`src/rtl/uart_transmitter.sv`:
```
// UART transmitter: 1 start, 8 data bits MSB-first, even parity, 1 stop.
// Bit timing is counted in oversampling ticks from the internal baud_controller.
module uart_transmitter #(
  parameter int SAMPLES_PER_BIT = 16
) (
  input  logic       clk,
  input  logic       rst,
  input  logic [7:0] Tx_DATA,
  input  logic [2:0] baud_select,
  input  logic       Tx_EN,
  input  logic       Tx_WR,
  output logic       TxD,
  output logic       Tx_BUSY,
  output logic       Tx_DONE
);

  localparam int TICK_W = (SAMPLES_PER_BIT > 1) ? $clog2(SAMPLES_PER_BIT) : 1;
  localparam logic [TICK_W-1:0] TICK_LAST = TICK_W'(SAMPLES_PER_BIT - 1);

  typedef enum logic [2:0] {IDLE, START, DATA, PARITY, STOP} state_t;

  state_t            state;
  logic              sample_enable;
  logic [TICK_W-1:0] tick_cnt;
  logic [2:0]        bit_cnt;
  logic [7:0]        shift_reg;
  logic              parity_bit;
  logic              bit_end;

  baud_controller u_baud (
    .rst          (rst),
    .clk          (clk),
    .baud_select  (baud_select),
    .sample_enable(sample_enable)
  );

  assign bit_end = sample_enable && (tick_cnt == TICK_LAST);

  // TxD is set together with each state change so the line always comes from a flop.
  always_ff @(posedge clk or posedge rst) begin
    if (rst) begin
      state      <= IDLE;
      tick_cnt   <= '0;
      bit_cnt    <= '0;
      shift_reg  <= '0;
      parity_bit <= 1'b0;
      TxD        <= 1'b1;
      Tx_BUSY    <= 1'b0;
      Tx_DONE    <= 1'b0;
    end else begin
      Tx_DONE <= 1'b0;
      if (state != IDLE && sample_enable)
        tick_cnt <= bit_end ? '0 : tick_cnt + 1'b1;
      case (state)
        IDLE: begin
          TxD     <= 1'b1;
          Tx_BUSY <= 1'b0;
          if (Tx_WR && Tx_EN) begin
            shift_reg  <= Tx_DATA;
            parity_bit <= ^Tx_DATA;
            tick_cnt   <= '0;
            bit_cnt    <= '0;
            state      <= START;
            TxD        <= 1'b0;
            Tx_BUSY    <= 1'b1;
          end
        end
        START: begin
          if (bit_end) begin
            state   <= DATA;
            bit_cnt <= '0;
            TxD     <= shift_reg[7];
          end
        end
        DATA: begin
          if (bit_end) begin
            shift_reg <= {shift_reg[6:0], 1'b0};
            if (bit_cnt == 3'd7) begin
              state <= PARITY;
              TxD   <= parity_bit;
            end else begin
              bit_cnt <= bit_cnt + 1'b1;
              TxD     <= shift_reg[6];
            end
          end
        end
        PARITY: begin
          if (bit_end) begin
            state <= STOP;
            TxD   <= 1'b1;
          end
        end
        STOP: begin
          if (bit_end) begin
            state   <= IDLE;
            Tx_BUSY <= 1'b0;
            Tx_DONE <= 1'b1;
            TxD     <= 1'b1;
          end
        end
        default: begin
          state   <= IDLE;
          TxD     <= 1'b1;
          Tx_BUSY <= 1'b0;
        end
      endcase
    end
  end

endmodule

// Oversampling tick generator shared with the receiver: one sample_enable
// pulse every (16 - 2*baud_select) clk cycles.
module baud_controller (
  input  logic       rst,
  input  logic       clk,
  input  logic [2:0] baud_select,
  output logic       sample_enable
);

  logic [4:0] div_cnt;
  logic [4:0] div_last;

  always_comb begin
    div_last = 5'd15;
    case (baud_select)
      3'd0:    div_last = 5'd15;
      3'd1:    div_last = 5'd13;
      3'd2:    div_last = 5'd11;
      3'd3:    div_last = 5'd9;
      3'd4:    div_last = 5'd7;
      3'd5:    div_last = 5'd5;
      3'd6:    div_last = 5'd3;
      default: div_last = 5'd1;
    endcase
  end

  // >= keeps the divider from running past a shortened period after a rate change.
  always_ff @(posedge clk or posedge rst) begin
    if (rst) begin
      div_cnt       <= '0;
      sample_enable <= 1'b0;
    end else if (div_cnt >= div_last) begin
      div_cnt       <= '0;
      sample_enable <= 1'b1;
    end else begin
      div_cnt       <= div_cnt + 1'b1;
      sample_enable <= 1'b0;
    end
  end

endmodule
```
`config.mk`:
```
export PLATFORM = ihp-sg13g2
export DESIGN_NAME = uart_transmitter
export DESIGN_NICKNAME = d
export VERILOG_FILES = /design/src/rtl/uart_transmitter.sv
export SDC_FILE = /design/constraint.sdc
export NUM_CORES = 1
export LEC_CHECK = 0
export CAP_MARGIN = 20
export CORE_MARGIN = 35
export CORE_UTILIZATION = 60
export CTS_CLUSTER_DIAMETER = 80
export DETAILED_ROUTE_END_ITERATION = 8
export DONT_BUFFER_PORTS = 1
export HOLD_SLACK_MARGIN = 0.15
export PLACE_DENSITY = 0.76
export SLEW_MARGIN = 10
export SYNTH_ARGS = -nofsm -noshare
export SYNTH_HDL_FRONTEND = slang
export SYNTH_SLANG_ARGS = --single-unit
```
`constraint.sdc`:
```
create_clock -name clk -period 2.4 [get_ports clk]
set_clock_uncertainty 0.1 [all_clocks]
set_input_delay 0.48 -clock clk [delete_from_list [all_inputs] [get_ports clk]]
set_output_delay 0.48 -clock clk [all_outputs]
set_load 0.1 [all_outputs]
```
==> results.ini, run 1 <==
[status]
outcome = complete, no violations

[logic_synthesis]
synth-seq-area-share_pct = 50.70
synth_compound_area_share_pct = 9.874
synth_nets = 158
synthMuxAreaShare_pct = 10.43
yosysWarnings = 1
yosys.area_share.simple_pct = 17.73
netlist_top_cells_area = dfrbpq_1 (51%), mux2_1 (10%), xnor2_1 (5.0%), nor2_1 (3.6%), a21oi_1 (3.1%)
synth_top_cell_area_share_pct = 50.70
ys_ff_latch = 27
synth_area_per_cell_sq_um = 18.25
synthXorXnorAreaFrac_pct = 7.789
ys.flop_type = dfrbpq_1
yosys.area.top_type = dfrbpq_1
syn-cell-area_sq_um = 2609
ys_types = 27
synth_cells = 143
synth_comb_area_leader = simple AND/OR/NAND/NOR gates

[setup_path]
path_delay_family = simple AND/OR/NAND/NOR gates
crit_type = reg2reg
r2r-start = state[0]
slowest_delay_ns = 0.26
path_max_fanout = 8
path_buf_inv = 1
r2r-end = shift_reg[2]
setup.worst_path.start_class = flop
critPathSlowestCell = dfrbpq_1
cp.arrival_ns = 1.41
required_ns = 2.39
crit_path_end_kind = flop
r2r_cells = 5
reg2reg_slack_ns = 0.98
crit_chain = nand2b_1 -> nor2_1 -> buf_1 -> a21oi_2 -> mux2_1

[timing]
max_freq_mhz = 702.6
finalWorstSetupSlack_ns = 0.9768
tightestPinTransition_ns = 0.4529
fin_crit_ns = 1.423
slew_violations = 0
fin_crit_sh_pct = 59.30
setup_viol = 0
relSlewSlack_pct = 81.94
drv_fanout = 0
fin_setup_tns_ns = 0
hold_viol = 0
rsz0062_at_grt = no

[global_routing]
grt-ovfl-total = 0
track_usage_pct = 2.977
grt_max_degree = 9
grt_pass1_wl_mm = 6.026
grt_pass1_vias = 991
antenna_found_initial = 0

[clocking]
cts_tree = built
cts_resized = 0
cts_sinks = 27
clk_latency_ns = 0.20
cts_buffers = 5
htreeDepth = 2
clock_path_buffers = 2
clkSlewWorstSetupHoldPaths_ns = 0.07
hold_buffers = 0
postCtsSetupBuffers = 0
cts_root_buf = buf_2

[pwr]
combPwrFrac_pct = 23.9
p_per_area_nw_per_um2 = 559.1
p_int_uw = 1097
ir_drop_v = 0.003576
switchingPower_uw = 387.4
switching_share_pct = 26.10
pwr-share-seq_pct = 67.4
clockPowerShare_pct = 8.7
p_leak_uw = 0.09783

[routing]
viasPerCell = 6.327
wirelength_mm = 3.895
metal3WireLength_mm = 1.803
wl_per_cell_microns = 25.46
wl_metal2_mm = 2.028
via_count = 968
drtIter0Drc = 47
antenna_left = 0
top_layer_used = Metal4
dr.pass1.iters = 4
drc = 0
wl_metal4_microns = 63

[die]
initial_core_util_pct = 65.60
core_sq_um = 3977
die_area_sq_um = 18480
n_tap_cell = 0
die_w_microns = 135.9
rows = 16
pin_count = 18
die_height_microns = 135.9

[place]
placed_cells = 147
dpl.hpwl_mm = 3.139
gp_congestion = 0.4904
post-place-ws_ns = 0.9884
port_buffers = 0

[finish]
fin_cells = 153
fin_util_pct = 66.74
area_growth_pct = 1.739
num-nets-final = 169
largest_reg_flops = 8
drive_gt1_share_pct = 6.536
antenna_cells = 0

[min_path]
min_to = shift_reg[0]
hold_depth = 1
hold_class = reg2reg
hp-start = shift_reg[0]

[flow_run]
max_cap_viol_count = 0

cells by family (layout without fill, tap and decap cells):
group / after synthesis / in the layout
simple gates: 53 / 53
flops: 27 / 27
compound gates: 25 / 25
mux: 15 / 15
xor+xnor: 14 / 14
buf+inv: 9 / 19
metrics by stage:
step                area (sq um)  total power, uW  hold WS (ns)
finish                      2654             1484        0.2252
global route                2654             1560        0.2378
CTS                         2654             1497        0.2267
detailed placement          2604             1373        0.2031
global placement            2604             1352        0.1988
floorplan                   2609             1320        0.1817
power groups by stage:
stage	Sequential, uW	Combinational, uW	Clock, uW
CTS	1000	359	136
global route	1020	391	148
detailed placement	1010	359	0
finish	1000	355	129
floorplan	983	338	0
global placement	1010	343	0
synth_stat cells (4+ instances only):
library cell,count
inv_1,5
nor2_1,13
and2_1,4
xnor2_1,9
mux2_1,15
o21ai_1,9
dfrbpq_1,27
nand2b_1,7
nand3_1,7
a21oi_1,9
xor2_1,5
nand2_1,9
cell usage in the layout (no fill, tap or decap), types with 4 or more instances in the layout:
cell type	synthesis	layout
xnor2_1	9	9
dfrbpq_1	27	27
mux2_1	15	15
a21oi_1	9	9
nand2_1	9	9
nand3_1	7	7
buf_2	1	5
xor2_1	5	5
and2_1	4	4
inv_1	5	6
o21ai_1	9	9
nor2_1	13	13
nand2b_1	7	7
buf_1	1	8
layer usage:
layer | vias to the layer above | track usage (%)
Metal2 | 423 | 6.747
Metal5 | - | 0
Metal4 | 0 | 0
Metal1 | 532 | -
Metal3 | 13 | 5.296
layout make-up:
| class | instances | area, sq um |
|---|---|---|
| clock buffer | 5 | 45.36 |
| sequential | 27 | 1323 |
| clock inverter | 1 | 5.443 |
| fill | 180 | 1323 |
| timing repair buffer | 8 | 58.06 |
| multi-input combinational | 107 | 1196 |
| inverter | 5 | 27.22 |
worst max-delay path by stage:
stage | start | to | slack [ns] | cells past startpoint
after floorplan | Tx_EN | bit_cnt[0] | 1.11 | 5
after global placement | Tx_EN | bit_cnt[0] | 1.02 | 5
after detailed placement | state[0] | shift_reg[2] | 0.99 | 5
after CTS | state[0] | shift_reg[4] | 0.97 | 5
after global routing | state[0] | shift_reg[2] | 0.88 | 5
final | state[0] | shift_reg[2] | 0.98 | 5
Power figures use the tool's default switching activity.
==> inputs of run 2 (changes only) <==
==> constraint.sdc (replaced) <==
create_clock -name clk -period 1.4 [get_ports clk]
set_clock_uncertainty 0.1 [all_clocks]
set_input_delay 0.28 -clock clk [delete_from_list [all_inputs] [get_ports clk]]
set_output_delay 0.28 -clock clk [all_outputs]
set_load 0.1 [all_outputs]
==> run 2 against run 1 <==
Die area did not move. Sequential share of layout area down 1.1 points. Critical endpoint is now bit_cnt[1]. Clock power increased by 69%. First-iteration DRC count shrank 40%. Non-clock buffer count is 6 higher.
==> results.ini, run 2 (synthesis results as in run 1) <==
[setup_path]
path_buf_inv = 0  ; -1
crit_top_cell = a21oi_1
slowest_delay_ns = 0.29  ; +0.03 ns
critPathSlowestCell = a221oi_1
crit_chain = and4_2 -> nand3_1 -> a221oi_1 -> a21oi_1 -> a21oi_1
required_ns = 1.38  ; -1.01 ns
cp.arrival_ns = 1.28  ; -0.13 ns
reg2reg_slack_ns = 0.09  ; -0.88 ns
path_max_fanout = 4  ; -4
crit_path_end_kind = flop
path_delay_family = compound AO/OA/AOI/OAI gates
setup.worst_path.start_class = flop
crit_type = reg2reg

[clocking]
clock_path_buffers = 2  ; unchanged
htreeDepth = 2  ; unchanged
cts_tree = built
clk_latency_ns = 0.20  ; about the same
cts_buffers = 5  ; unchanged
clkSlewWorstSetupHoldPaths_ns = 0.07  ; about the same
cts_sinks = 27  ; unchanged
cts_root_buf = buf_2
cts_resized = 0  ; unchanged

[finish]
fillCellCount = 192  ; +6.7%
largest_reg_flops = 8  ; unchanged
mostFrequentLayoutCell = dfrbpq_1
multi_input_area_sq_um = 1196  ; unchanged
fin_util_pct = 68.25  ; +1.5 points
layout_common_cells = dfrbpq_1 (27), mux2_1 (15), nor2_1 (13)
antenna_cells = 0  ; unchanged
area_growth_pct = 4.033
drive_gt1_share_pct = 8.805  ; +2.3 points
num-nets-final = 175  ; +3.6%
seqCellArea_sq_um = 1323  ; unchanged

[die]
die_w_microns = 135.9  ; unchanged
rows = 16  ; unchanged
core_sq_um = 3977  ; unchanged
die_height_microns = 135.9  ; unchanged
pin_count = 18  ; unchanged
die_area_sq_um = 18480  ; unchanged
n_tap_cell = 0  ; unchanged
initial_core_util_pct = 65.60  ; unchanged

[timing]
setup_viol = 0  ; unchanged
drv_fanout = 0  ; unchanged
holdWs_ns = 0.1866  ; -0.03856 ns
max_freq_mhz = 766.1  ; +9.0%
fin_setup_tns_ns = 0  ; unchanged
relSlewSlack_pct = 83.27  ; +1.3 points
slew_violations = 0  ; unchanged
finalWorstSetupSlack_ns = 0.09476  ; -0.8820 ns
tightestPinTransition_ns = 0.4196  ; -0.03334 ns
rsz0062_at_grt = no
fin_crit_ns = 1.305  ; -0.1180 ns
hold_viol = 0  ; unchanged
fin_crit_sh_pct = 93.23  ; +34 points

[pwr]
totalPowerFinal_uw = 2582  ; +74%
switching_share_pct = 26.36  ; +0.26 points
p_leak_uw = 0.09234  ; -5.6%
combPwrFrac_pct = 26.4  ; +2.5 points
switchingPower_uw = 680.5  ; +76%
clockPowerShare_pct = 8.5  ; -0.2 points
pwr-share-seq_pct = 65.1  ; -2.3 points
ir_drop_v = 0.007861  ; +120%
p_int_uw = 1901  ; +73%
p_per_area_nw_per_um2 = 951.1  ; +70%

[min_path]
hold_class = in2reg

[global_routing]
antenna_found_initial = 0  ; unchanged
grt_pass1_vias = 1029  ; +3.8%
track_usage_pct = 3.109  ; +0.13 points
grt_pass1_wl_mm = 6.343  ; +5.3%
grt-ovfl-total = 0  ; unchanged
grt_max_degree = 9  ; unchanged

[place]
post-place-ws_ns = 0.1338  ; -0.8546 ns
port_buffers = 0  ; unchanged
gp_congestion = 0.4896  ; -0.16%
dpl.hpwl_mm = 3.293  ; +4.9%

[routing]
wl_metal2_mm = 2.244  ; +11%
drc = 0  ; unchanged
metal3WireLength_mm = 1.785  ; -1.0%
wirelength_mm = 4.076  ; +4.6%
dr.pass1.iters = 4  ; unchanged
wl_metal4_microns = 45  ; -29%
via_count = 1017  ; +5.1%
antenna_left = 0  ; unchanged
wl_per_cell_microns = 25.64  ; +0.70%
viasPerCell = 6.396  ; +1.1%
drtIter0Drc = 28  ; -40%

[status]
outcome = complete, no violations

[flow_run]
max_cap_viol_count = 0  ; unchanged

## run 2: cell types whose count changed in the layout (fill, tap and decap cells not counted)
cell and change:
dlygate4sd3_1 +1, buf_1 +1, buf_2 +4
## run 2: layout make-up
class	instances	area share [%]
clock buffer	5	1.671
clock inverter	1	0.2005
inverter	5	1.003
multi-input combinational	107	44.05
sequential	27	48.73
timing repair buffer	14	4.345
## run 2: power groups by stage
stage	combinational (uW)	clock [uW]	sequential, uW
global placement	649	0	1690
floorplan	579	0	1680
detailed placement	682	0	1700
CTS	687	228	1680
finish	683	218	1680
global route	753	255	1710
## run 2: repair_timing
item                                   CTS  global route
hold buffers                             1             0
endpoints found under the hold margin    1             0
setup endpoints to repair                0             0
setup buffers                            0             0
## run 2: worst paths after layout
path | from | endpoint | cells after the start
max | tick_cnt[0] | bit_cnt[1] | 5
min | baud_select[2] | u_baud.sample_enable | 2
max reg2reg | tick_cnt[0] | bit_cnt[1] | 5
min reg2reg | parity_bit | parity_bit | 2
max in group asynchronous | rst | state[1] | 2
min in group asynchronous | rst | tick_cnt[3] | 1
## run 2: layer usage
layer	vias to the layer above	global-route usage, %	part of all wire, %
Metal2	460	7.439	55
Metal3	9	5.218	44
Metal1	548	-	-
Metal4	0	0	1.1
Metal5	-	0	0
## run 2: metrics by stage
stage | std cells | cell area (sq um)
after floorplan | 143 | 2609
after global placement | 152 | 2647
after detailed placement | 152 | 2647
after CTS | 159 | 2714
after global routing | 159 | 2714
final | 159 | 2714
==> inputs of run 3 (changes only) <==
--- a/config.mk
+++ b/config.mk
@@ -6,13 +6,16 @@
 export NUM_CORES = 1
 export LEC_CHECK = 0
 export CAP_MARGIN = 20
+export CELL_PAD_IN_SITES_DETAIL_PLACEMENT = 0
+export CELL_PAD_IN_SITES_GLOBAL_PLACEMENT = 2
 export CORE_MARGIN = 35
-export CORE_UTILIZATION = 60
+export CORE_UTILIZATION = 42
 export CTS_CLUSTER_DIAMETER = 80
 export DETAILED_ROUTE_END_ITERATION = 8
 export DONT_BUFFER_PORTS = 1
 export HOLD_SLACK_MARGIN = 0.15
-export PLACE_DENSITY = 0.76
+export MAX_ROUTING_LAYER = Metal4
+export PLACE_DENSITY = 0.77
 export SLEW_MARGIN = 10
 export SYNTH_ARGS = -nofsm -noshare
 export SYNTH_HDL_FRONTEND = slang
==> run 3 against run 2 <==
Final cell count rose by 0.63%. Critical path depth rose by 1. Largest power group unchanged. Sequential power barely moved. Flip-flop and latch count did not move. Global-route usage rose by 0.53 points. Combinational power barely moved.
==> results.ini, run 3 (synthesis results as in run 1) <==
[global_routing]
grt-ovfl-total = 0  ; unchanged
antenna_found_initial = 0  ; unchanged
grt_max_degree = 9  ; unchanged
grt_pass1_wl_mm = 6.508  ; +2.6%
grtUsagemetal4_pct = 0  ; unchanged
top_usage_layer = Metal2
metal3_usage_pct = 4.997  ; -0.22 points
grt_pass1_vias = 1102  ; +7.1%
use_metal2_pct = 5.562  ; -1.9 points
track_usage_pct = 3.642  ; +0.53 points

[finish]
antenna_cells = 0  ; unchanged
fillCellCount = 345  ; +80%
seqCellArea_sq_um = 1323  ; unchanged
mostFrequentLayoutCell = dfrbpq_1
num-nets-final = 176  ; +0.57%
area_growth_pct = 5.424
final_cell_area_sq_um = 2751  ; +1.3%
multi_input_area_sq_um = 1196  ; unchanged
layout_common_cells = dfrbpq_1 (27), mux2_1 (15), nor2_1 (13)
drive_gt1_share_pct = 9.375  ; +0.57 points
largest_reg_flops = 8  ; unchanged

[clocking]
cts_resized = 0  ; unchanged
cts_buffers = 5  ; unchanged
clock_path_buffers = 2  ; unchanged
cts_sinks = 27  ; unchanged
clk_latency_ns = 0.19  ; about the same
clkSlewWorstSetupHoldPaths_ns = 0.05  ; -0.02 ns
htreeDepth = 2  ; unchanged
cts_root_buf = buf_4
cts_tree = built

[die]
die_w_microns = 148.8  ; +9.5%
die_area_sq_um = 22150  ; +20%
initial_core_util_pct = 43.84  ; -22 points
core_sq_um = 5951  ; +50%
rows = 20  ; +4
die_height_microns = 148.8  ; +9.5%
pin_count = 18  ; unchanged
n_tap_cell = 0  ; unchanged

[pwr]
p_per_area_nw_per_um2 = 969.0  ; +1.9%
p_leak_uw = 0.2128  ; +130%
ir_drop_v = 0.004005  ; -49%

[setup_path]
cp.arrival_ns = 1.24  ; -0.04 ns
path_max_fanout = 4  ; unchanged
crit_path_end_kind = flop
crit_type = reg2reg
required_ns = 1.38  ; about the same
setup.worst_path.start_class = flop

[place]
dpl.hpwl_mm = 3.167  ; -3.8%
gp_congestion = 0.6116  ; +25%
port_buffers = 0  ; unchanged
placedInstanceArea_sq_um = 2640  ; -0.27%

[timing]
rsz0062_at_grt = no
fin_crit_ns = 1.261  ; -0.04409 ns
relSlewSlack_pct = 83.11  ; -0.15 points
fin_setup_tns_ns = 0  ; unchanged
drv_fanout = 0  ; unchanged
hold_viol = 0  ; unchanged
tightestPinTransition_ns = 0.4234  ; +0.003788 ns
slew_violations = 0  ; unchanged
fin_crit_sh_pct = 90.08  ; -3.1 points
setup_viol = 0  ; unchanged
max_freq_mhz = 792.9  ; +3.5%

[routing]
wl_per_cell_microns = 25.71  ; +0.30%
wirelength_mm = 4.114  ; +0.93%
via_count = 1016  ; -0.098%
wl_metal4_microns = 52  ; +16%
antenna_left = 0  ; unchanged
drc = 0  ; unchanged
wl_metal2_mm = 1.986  ; -11%
viasPerCell = 6.350  ; -0.72%
drtIter0Drc = 27  ; -3.6%
dr.pass1.iters = 4  ; unchanged
metal3WireLength_mm = 2.075  ; +16%

[status]
outcome = complete, no violations

[min_path]
hold_class = in2reg

[flow_run]
max_cap_viol_count = 0  ; unchanged

[run 3: changes by cell type in the layout (fill, tap and decap cells not counted), sizes merged]
cell / change
buf: +1
[run 3: repair_timing]
action,CTS,global route
setup buffers,0,2
endpoints found under the hold margin,1,0
setup endpoints to repair,0,3
hold buffers,1,0
[run 3: metrics by stage]
stage	util [%]	worst slack, ns	total power [uW]	hold WS, ns	std cells
2_1_floorplan	-	0.2525	2264	0.1817	143
4_1_cts	45.95	0.1016	2666	0.1981	158
3_5_place_dp	44.36	0.1286	2373	0.1999	151
3_3_place_gp	44.36	0.1628	2354	0.1948	151
5_1_grt	46.22	0.04762	2806	0.1985	160
6_report	46.22	0.1389	2665	0.1998	160
[run 3: power breakdown]
part,internal [uW],switching [uW],total (uW)
combinational,335,347,683
clock,134,151,286
sequential,1510,188,1700
total,1980,687,2670
[run 3: metal layers]
metal,vias to the layer above,share of wire [%]
Metal4,0,1.3
Metal5,-,0
Metal3,11,50
Metal2,458,48
Metal1,547,-
[run 3: final timing paths]
kind	from	end	slack [ns]	depth (start not counted)
setup / recovery	tick_cnt[0]	bit_cnt[0]	0.14	6
hold / removal	baud_select[2]	u_baud.sample_enable	0.20	2
setup reg to reg	tick_cnt[0]	bit_cnt[0]	0.14	6
min in group asynchronous	rst	u_baud.div_cnt[3]	0.25	1
max in group asynchronous	rst	bit_cnt[2]	0.65	2
hold reg to reg	parity_bit	parity_bit	0.21	2
[run 3: cell type report]
| class | count | area share (%) |
|---|---|---|
| clock buffer | 5 | 2.639 |
| clock inverter | 1 | 0.1979 |
| inverter | 5 | 0.9894 |
| multi-input combinational | 107 | 43.47 |
| sequential | 27 | 48.09 |
| timing repair buffer | 15 | 4.617 |
[run 3: worst max-delay path, cell delays in order, from the launching register on]
cell and delay (ns):
dfrbpq_1 0.22, and4_2 0.22, nand3_1 0.14, a221oi_1 0.18
buf_2 0.13, nand3_1 0.08, nor2b_1 0.08
